--- config.mk ---
export PLATFORM = asap7
export DESIGN_NAME = arbiter_wrr_burst
export DESIGN_NICKNAME = d
export VERILOG_FILES = /design/src/rtl/arbiter_wrr_burst.sv
export SDC_FILE = /design/constraint.sdc
export NUM_CORES = 1
export LEC_CHECK = 0
export ABC_AREA = 1
export ABC_CLOCK_PERIOD_IN_PS = 930
export BUFFER_PORTS_ARGS = -buffer_cell BUFx2_ASAP7_75t_R
export CELL_PAD_IN_SITES_DETAIL_PLACEMENT = 0
export CELL_PAD_IN_SITES_GLOBAL_PLACEMENT = 2
export CORE_ASPECT_RATIO = 1.25
export CORE_MARGIN = 3
export CORE_UTILIZATION = 43
export CORNER = WC
export CTS_CLUSTER_SIZE = 28
export DETAILED_ROUTE_END_ITERATION = 8
export PLACE_DENSITY = 0.95
export SLEW_MARGIN = 0
export SYNTH_ARGS = -nofsm -noshare
export SYNTH_HDL_FRONTEND = slang
export SYNTH_SLANG_ARGS = --single-unit
--- constraint.sdc ---
# times in ps, capacitances in fF
create_clock -name clk -period 930 [get_ports clk]
set_input_delay 46.5 -clock clk [delete_from_list [all_inputs] [get_ports clk]]
set_output_delay 46.5 -clock clk [all_outputs]
set_load 2 [all_outputs]
--- src/rtl/arbiter_wrr_burst.sv ---
// Credit-based weighted round-robin arbiter; a grant is held for a whole multi-beat transaction.
// Latency: request->grant 1 cycle from IDLE; one bubble cycle after each last beat; a refill adds one cycle.
// Backpressure: grant_ready low during a burst freezes grant, credits and pointer.
// Optional macro ARB_WEIGHT_CFG_EN adds runtime weight programming (cfg_we/cfg_idx/cfg_weight).
module arbiter_wrr_burst #(
  parameter int P_REQUESTER_NUM  = 4,
  parameter int P_WEIGHT_W       = 4,
  parameter int P_DEFAULT_WEIGHT = 4,
  localparam int IDX_W = $clog2(P_REQUESTER_NUM)
) (
  input  logic                       clk,
  input  logic                       rst_n,
  input  logic [P_REQUESTER_NUM-1:0] request,
  input  logic [P_REQUESTER_NUM-1:0] req_last,
  input  logic                       grant_ready,
`ifdef ARB_WEIGHT_CFG_EN
  input  logic                       cfg_we,
  input  logic [IDX_W-1:0]           cfg_idx,
  input  logic [P_WEIGHT_W-1:0]      cfg_weight,
`endif
  output logic [P_REQUESTER_NUM-1:0] grant_valid,
  output logic [IDX_W-1:0]           grant_idx
);

  localparam int N  = P_REQUESTER_NUM;
  localparam int WW = P_WEIGHT_W;
  // one extra bit so ptr + offset can exceed N-1 before wrapping
  localparam int CW = IDX_W + 1;

  localparam logic [WW-1:0]    DEF_W    = WW'(P_DEFAULT_WEIGHT);
  // a zero weight would starve its requester forever, so it counts as one
  localparam logic [WW-1:0]    DEF_EFF  = (DEF_W == '0) ? WW'(1) : DEF_W;
  localparam logic [IDX_W-1:0] LAST_IDX = IDX_W'(N - 1);

  typedef enum logic [1:0] {
    ST_IDLE   = 2'd0,
    ST_BURST  = 2'd1,
    ST_REFILL = 2'd2
  } state_e;

  state_e                  state_q, state_d;
  logic [IDX_W-1:0]        ptr_q, ptr_d;
  logic [N-1:0][WW-1:0]    credit_q, credit_d;
  logic [N-1:0]            grant_valid_q, grant_valid_d;
  logic [IDX_W-1:0]        grant_idx_q, grant_idx_d;

  logic [N-1:0][WW-1:0]    weight;
  logic [N-1:0][WW-1:0]    eff_weight;
  logic [N-1:0]            eligible;
  logic                    pick_found;
  logic [IDX_W-1:0]        pick_idx;
  logic [CW-1:0]           cand_w;
  logic [IDX_W-1:0]        cand;

`ifdef ARB_WEIGHT_CFG_EN
  logic [N-1:0][WW-1:0]    weight_q, weight_d;

  // Weight table update; live credits are untouched until the next refill.
  always_comb begin
    weight_d = weight_q;
    if (cfg_we && (int'(cfg_idx) < N)) begin
      weight_d[cfg_idx] = cfg_weight;
    end
  end

  // Weight table register, reset to the default weight for every requester.
  always_ff @(posedge clk or negedge rst_n) begin
    if (!rst_n) begin
      weight_q <= {N{DEF_W}};
    end else begin
      weight_q <= weight_d;
    end
  end

  assign weight = weight_q;
`else
  assign weight = {N{DEF_W}};
`endif

  // Effective weight: zero is promoted to one.
  always_comb begin
    eff_weight = '0;
    for (int i = 0; i < N; i++) begin
      eff_weight[i] = (weight[i] == '0) ? WW'(1) : weight[i];
    end
  end

  // A requester may win only while it still has credit left.
  always_comb begin
    eligible = '0;
    for (int i = 0; i < N; i++) begin
      eligible[i] = request[i] && (credit_q[i] != '0);
    end
  end

  // Round-robin search: first eligible requester at or after ptr, wrapping.
  always_comb begin
    pick_found = 1'b0;
    pick_idx   = '0;
    cand_w     = '0;
    cand       = '0;
    for (int k = 0; k < N; k++) begin
      cand_w = {1'b0, ptr_q} + CW'(k);
      if (cand_w >= CW'(N)) begin
        cand_w = cand_w - CW'(N);
      end
      cand = cand_w[IDX_W-1:0];
      if (!pick_found && eligible[cand]) begin
        pick_found = 1'b1;
        pick_idx   = cand;
      end
    end
  end

  // Next-state logic for the ownership FSM; all outputs are registered.
  always_comb begin
    state_d       = state_q;
    ptr_d         = ptr_q;
    credit_d      = credit_q;
    grant_valid_d = grant_valid_q;
    grant_idx_d   = grant_idx_q;
    case (state_q)
      ST_IDLE: begin
        if (pick_found) begin
          grant_valid_d           = '0;
          grant_valid_d[pick_idx] = 1'b1;
          grant_idx_d             = pick_idx;
          state_d                 = ST_BURST;
        end else if (|request) begin
          // requests pending but every requester is out of credit
          state_d = ST_REFILL;
        end
      end
      ST_BURST: begin
        // ownership ends only on the grantee's accepted last beat;
        // a dropped request mid-burst does not release the grant
        if (grant_ready && req_last[grant_idx_q]) begin
          grant_valid_d = '0;
          if (credit_q[grant_idx_q] != '0) begin
            credit_d[grant_idx_q] = credit_q[grant_idx_q] - 1'b1;
          end
          ptr_d   = (grant_idx_q == LAST_IDX) ? '0 : grant_idx_q + 1'b1;
          state_d = ST_IDLE;
        end
      end
      ST_REFILL: begin
        credit_d = eff_weight;
        state_d  = ST_IDLE;
      end
      default: begin
        state_d       = ST_IDLE;
        grant_valid_d = '0;
      end
    endcase
  end

  // FSM and output registers; reset aborts any burst immediately.
  always_ff @(posedge clk or negedge rst_n) begin
    if (!rst_n) begin
      state_q       <= ST_IDLE;
      ptr_q         <= '0;
      credit_q      <= {N{DEF_EFF}};
      grant_valid_q <= '0;
      grant_idx_q   <= '0;
    end else begin
      state_q       <= state_d;
      ptr_q         <= ptr_d;
      credit_q      <= credit_d;
      grant_valid_q <= grant_valid_d;
      grant_idx_q   <= grant_idx_d;
    end
  end

  assign grant_valid = grant_valid_q;
  assign grant_idx   = grant_idx_q;

  // At most one owner, and the index names it whenever a grant is out.
  a_grant_onehot: assert property (@(posedge clk) disable iff (!rst_n)
    $onehot0(grant_valid_q));
  a_grant_idx_match: assert property (@(posedge clk) disable iff (!rst_n)
    (|grant_valid_q) |-> grant_valid_q[grant_idx_q]);

endmodule

==> run metrics, run 1 <==
vias per std cell=approximately 6.0; commonest non-fill, non-tap cell in the layout=INVx1; setup repair bufs after CTS=0; clock share of power=under 10%; total number of vias=2125; Die ar.=around 210 um^2; switching share of power=56.79%; antenna viol nets, final=0; Placed Cells=around 350; post-DP HPWL=approximately 520 um; final setup fails=0; measured slew at the worst slew-check pin=roughly 190 ps; # DRC=0; Finished Layout Cells=roughly 350; die width=around 14 um; Reg clk slew, reported paths=69 ps; RSZ-0062 raised after global routing=false; Achievable Freq=between 1500 and 2000 MHz; Core Area=about 66 um^2; chip height=~15 um; Reg2Reg Depth=10; Power, Total=around 210 uW; num ports=17; Psw=roughly 120 uW; ant diodes=0; final hold violations=0; Layout area overhead=14.20%; most frequent cells in the layout=INVx1, OAI21x1, NAND2x1, DFFASRHQNx1, TIEHIx1; TNS Setup=0 ps; Root Driver=BUFx2; Max Cap Viol=0; TritonCTS Buffers=3; row count=33; Final Slew Violations=0; M4 Track Usage GR=around 1.1%; Pwr Density=6055 mW/mm^2; Worst Setup Start Kind=flop; Avg Inst Size Synth=about 0.13 um^2; GRT overflow=0; first-pass GRT wire length=approximately 1000 um; wire per inst=approximately 1.8 um; detailed router's first-iteration violation count=36; grt M3 use=7.643%; worst r2r dst=grant_valid[3]$_DFFE_PN0P_; Relative slew margins=between 40% and 50%; peak supply drop=approximately 1200 uV; WL final=around 620 um; skew final=~9.1 ps; Syn Inst Count=242; Clk Latency, worst-skew pair=about 76 ps; layout cell share with drive strength beyond 1=between 10% and 20%; fill count=between 400 and 500; M2 Track Usage GR=under 10%; Top Usage Layer GRT=M2; initial core utilization=roughly 46%; maximum fanout along the worst path=10; via count of the first global-routing pass=about 2000; sequential area share after synthesis=about a third; r2r startpoint=ptr_q[0]$_DFFE_PN0P_; WS Path Type=reg -> reg; Synth warnings=1; Overall Global Routing Usage=~3.6%; Seq pwr share=between 20% and 30%; largest net degree at the start of global routing=27; status=finished, final reports clean; nets=just under 300; Gate power share=about 70%; fin crit share=between 60% and 70%; critical path arrival=approximately 650 ps; Worst Path Required=roughly 980 ps; CTS tree=done; leak pwr=0.3245 uW; Tightest Hold Check Type=in -> async; CTS HTree Levels=1; cell area after synthesis=30.40 um^2; Sink Count=26; post-synthesis cell type count=26; flop2flop setup slack=approximately 330 ps; First-pass DRT Iterations=4; P_int=a little over 90 uW; min cycle time layout=approximately 600 ps; Crit. End Element=flop; maximum clock path buffer count=2; PortBufs=16; flops & latches, synth=26; Final Wtd Congestion=roughly 0.56
==> area by class of cell <==
class / instances / area [um^2] / area share (%)
Tap cell: 66 / 1.925 / 5.544
Tie cell: 26 / 1.137 / 3.276
Multi-Input combinational cell: 164 / 17.82 / 51.32
Sequential cell: 26 / 9.856 / 28.39
Inverter: 48 / 2.274 / 6.552
Timing Repair Buffer: 18 / 1.312 / 3.780
Clock buffer: 4 / 0.3937 / 1.134
==> how the worst max path moves through the flow <==
| stage | from | end | slack (ps) | cells past startpoint |
|---|---|---|---|---|
| floorplan | grant_idx[0]$_DFFE_PN0P_ | credit_q[10]$_DFFE_PN1P_ | 456 | 10 |
| global placement | ptr_q[0]$_DFFE_PN0P_ | grant_valid[3]$_DFFE_PN0P_ | 334 | 10 |
| detailed placement | ptr_q[0]$_DFFE_PN0P_ | grant_valid[3]$_DFFE_PN0P_ | 336 | 10 |
| CTS | ptr_q[0]$_DFFE_PN0P_ | grant_valid[3]$_DFFE_PN0P_ | 327 | 10 |
| global route | ptr_q[0]$_DFFE_PN0P_ | grant_valid[3]$_DFFE_PN0P_ | 306 | 10 |
| finish | ptr_q[0]$_DFFE_PN0P_ | grant_valid[3]$_DFFE_PN0P_ | 328 | 10 |
==> logic make-up (layout without fill, tap and decap cells) <==
kind of cell / count (synthesis) / in the layout / share of synthesized area, %
other: 1 / 26 / 0.1439
AOI/OAI and AO/OA: 73 / 73 / 28.49
xor gates and xnor gates: 2 / 2 / 1.055
buffers and inverters: 51 / 70 / 8.825
DFF: 26 / 26 / 32.42
and+or+nand+nor: 89 / 89 / 29.06
==> critical path, stage by stage, from the launching register on <==
cell and delay (ps):
DFFASRHQNx1 177, INVx2 86, NAND2x1 65, NAND2x1 24
NAND2x1 46, OAI21x1 35, INVx1 22, AOI21x1 25
NAND2x1 41, INVx1 31, OAI21x1 23
==> stage by stage <==
stage | instance area (um^2) | utilization [%] | worst slack (ps) | hold slack, ps
5_1_grt | 34.72 | 52.28 | 305.5 | 9.811
4_1_cts | 34.64 | 52.17 | 327.5 | 1.997
3_5_place_dp | 34.18 | 51.47 | 336.3 | 88.01
6_report | 34.72 | 52.28 | 328.0 | 10.16
3_3_place_gp | 34.18 | 51.47 | 334.2 | 87.64
2_1_floorplan | 31.49 | - | 455.6 | 3.658
==> state kept, by name, summed over array words and instances, names as in the netlist <==
signal and cells:
grant_valid 4, state_q 2, grant_idx 2, credit_q 16, ptr_q 2
==> power by group through the flow <==
stage / combinational (uW) / sequential [uW] / clock [uW]
after CTS: 150 / 47.7 / 13.4
after global placement: 149 / 48.4 / 0
after global routing: 158 / 48.6 / 14.2
after detailed placement: 149 / 48.5 / 0
after floorplan: 139 / 41.4 / 0
final: 149 / 47.6 / 13.1
==> routing by layer <==
layer | wire, um | vias to the layer above | share of wire [%]
M1 | - | 848 | -
M2 | 230 | 1178 | 37
M7 | 0 | - | 0
M4 | 50 | 15 | 8.0
M5 | 14 | 0 | 2.2
M3 | 329 | 84 | 53
M6 | 0 | 0 | 0
==> cell usage after synthesis <==
| library cell | n | area share (%) |
|---|---|---|
| INVx1 | 44 | 6.3 |
| OAI21x1 | 38 | 15 |
| DFFASRHQNx1 | 26 | 32 |
| NAND2x1 | 26 | 7.5 |
| AOI21x1 | 21 | 8.1 |
| NOR2x1 | 19 | 5.5 |
| NAND3x1 | 10 | 5.3 |
| AND2x2 | 9 | 2.6 |
| AOI22x1 | 7 | 3.4 |
| AND3x1 | 6 | 1.7 |
| OR2x2 | 6 | 1.7 |
| OR4x1 | 5 | 1.7 |
| OR3x1 | 4 | 1.2 |
| AO21x1 | 3 | 0.86 |
| NOR2x2 | 3 | 1.4 |
| BUFx6f | 2 | 0.96 |
| INVx2 | 2 | 0.38 |
| OA21x2 | 2 | 0.67 |
| OAI22x1 | 2 | 0.96 |
| BUFx4f | 1 | 0.38 |
| INVx4 | 1 | 0.29 |
| INVx8 | 1 | 0.48 |
| NOR3x1 | 1 | 0.53 |
| TIEHIx1 | 1 | 0.14 |
| XNOR2x2 | 1 | 0.53 |
| XOR2x2 | 1 | 0.53 |
==> repair_timing <==
action,in CTS,in global routing
resized for setup,0,0
endpoints found under the hold margin,22,1
hold buffers,1,1
No activity file was read; power rests on OpenSTA's default activity.
==> run 2: changes to the inputs <==
- ABC_CLOCK_PERIOD_IN_PS: 930 -> 605
- CORE_UTILIZATION: 43 -> 40
- PLACE_DENSITY: 0.95 -> 0.94
- clock period: 930 -> 605 ps (I/O delays scaled with it)
==> run metrics, run 2 (same netlist as run 1, synthesis figures left out) <==
detailed router's first-iteration violation count=27 (-25%); die width=13.80 um (+2.0%); leak pwr=0.3293 uW (+1.5%); most frequent cell on the critical path=OAI21x1; final setup fails=0 (unchanged); via count of the first global-routing pass=2008 (-1.4%); First-pass DRT Iterations=2 (-2); antenna viol nets, final=0 (unchanged); CTS tree=done; RSZ-0062 raised after global routing=false; crit path max-delay cell type=DFFASRHQNx1; num ports=17 (unchanged); CP cell instances=NOR2x2 > AOI22x1 > OAI21x1 > NOR2x1 > NAND2x1 > OAI21x1 > AOI21x1 > NAND2x1 > OAI21x1; Die ar.=217.2 um^2 (+4.3%); PortBufs=16 (unchanged); CTS resizes=0 (unchanged); Power, Total=320.8 uW (+53%); Relative slew margins=52.88% (+12 points); Sink Count=26 (unchanged); Reg clk slew, reported paths=69 ps (about the same); Root Driver=BUFx2; most frequent cells in the layout=INVx1, OAI21x1, BUFx2; TNS Setup=0 ps (unchanged); layout cell share with drive strength beyond 1=18.77% (+2.0 points); skew final=9.070 ps (-0.06422 ps); Max Cap Viol=0 (unchanged); GRT overflow=0 (unchanged); Reg with most FFs=credit_q; TritonCTS Buffers=3 (unchanged); measured slew at the worst slew-check pin=150.8 ps (-39.61 ps); fin util=48.29% (-4.0 points); Crit. End Element=flop; final hold violations=0 (unchanged); peak supply drop=1855 uV (+60%); wire per inst=1.705 um (-3.8%); status=finished, final reports clean; Clk Latency, worst-skew pair=77 ps (about the same); maximum clock path buffer count=2 (unchanged); Final Slew Violations=0 (unchanged); vias per std cell=5.832 (-3.4%); Largest register FFs=16 (unchanged); min cycle time layout=564.9 ps (-37.14 ps); largest net degree at the start of global routing=23 (-15%); critical path arrival=639 ps (-13 ps); fin crit share=93.36% (+29 points); Layout area overhead=15.92%; kind of cell adding the most delay to the critical path=compound AO/OA/AOI/OAI gates; WS Path Type=reg -> reg; final hold slack=8.422 ps (-1.736 ps); total number of vias=2117 (-0.38%); chip height=15.75 um (+2.2%); WL final=619 um (-0.80%); commonest non-fill, non-tap cell in the layout=INVx1; Achievable Freq=1770 MHz (+6.6%); Worst Path Required=679 ps (-300 ps); Final Wtd Congestion=0.5399 (-2.9%); nets=305 (+2.3%); maximum fanout along the worst path=9 (-1); Core Area=72.97 um^2 (+9.9%); Pwr Density=9102 mW/mm^2 (+50%); largest stage delay on the critical path=159 ps (-18 ps); row count=35 (+6.1%); Tightest Hold Check Type=in -> async; CTS HTree Levels=1 (unchanged); post-DP HPWL=518.4 um (-0.40%); # DRC=0 (unchanged); flop2flop setup slack=40 ps (-288 ps); Worst Setup Start Kind=flop; Overall Global Routing Usage=3.524% (-0.11 points); first-pass GRT wire length=1003 um (+0.80%); Bufs and invs on worst path=0 (-3); ant diodes=0 (unchanged); initial core utilization=41.66% (-4.1 points)
[run 2: area by class of cell]
| type | instances | area, um^2 |
|---|---|---|
| Tap cell | 70 | 2.041 |
| Sequential cell | 26 | 9.856 |
| Fill cell | 418 | 37.73 |
| Multi-Input combinational cell | 164 | 17.82 |
| Tie cell | 26 | 1.137 |
| Clock buffer | 3 | 0.2187 |
| Inverter | 48 | 2.274 |
| Clock inverter | 1 | 0.07290 |
| Timing Repair Buffer | 25 | 1.823 |
[run 2: path summary, 6_finish.rpt]
path                                          start                  endpoint  cells past startpoint
min reg2reg                 credit_q[4]$_DFFE_PN0P_   credit_q[4]$_DFFE_PN0P_                      1
max in group asynchronous                     rst_n  credit_q[15]$_DFFE_PN0P_                      5
max                        grant_idx[1]$_DFFE_PN0P_   credit_q[6]$_DFFE_PN1P_                      9
min in group clk                        req_last[3]    state_q[0]$_DFFE_PN0P_                      5
max reg2reg                grant_idx[1]$_DFFE_PN0P_   credit_q[6]$_DFFE_PN1P_                      9
min                                           rst_n   credit_q[6]$_DFFE_PN1P_                      4
[run 2: report_power, final]
group	internal (uW)	switching, uW
clock	4.64	11.9
combinational	80.6	156
sequential	51.4	16.3
total	137	184
[run 2: worst register-to-register path, stage by stage (launching register included)]
cell	delay, ps
DFFASRHQNx1	159
NOR2x2	74
AOI22x1	40
OAI21x1	43
NOR2x1	31
NAND2x1	26
OAI21x1	71
AOI21x1	60
NAND2x1	37
OAI21x1	21
[run 2: timing repair]
| item | in CTS | in global routing |
|---|---|---|
| setup buffers | 0 | 0 |
| endpoints found under the hold margin | 27 | 0 |
| hold buffers | 6 | 0 |
[run 2: through the flow]
step,instance area [um^2],cells,worst slack [ps]
finish,35.24,363,40.14
global route,35.24,363,13.67
CTS,35.24,363,45.32
detailed placement,34.51,353,56.89
global placement,34.51,353,62.89
floorplan,31.49,267,130.6
[run 2: routing by layer]
layer  routed length [um]  track usage, %  vias up
M1                      -               -      862
M2                    232           7.468     1145
M3                    317           7.475       93
M4                     48           1.004       17
M5                     21          0.9983        0
M6                      0               0        0
M7                      0               0        -
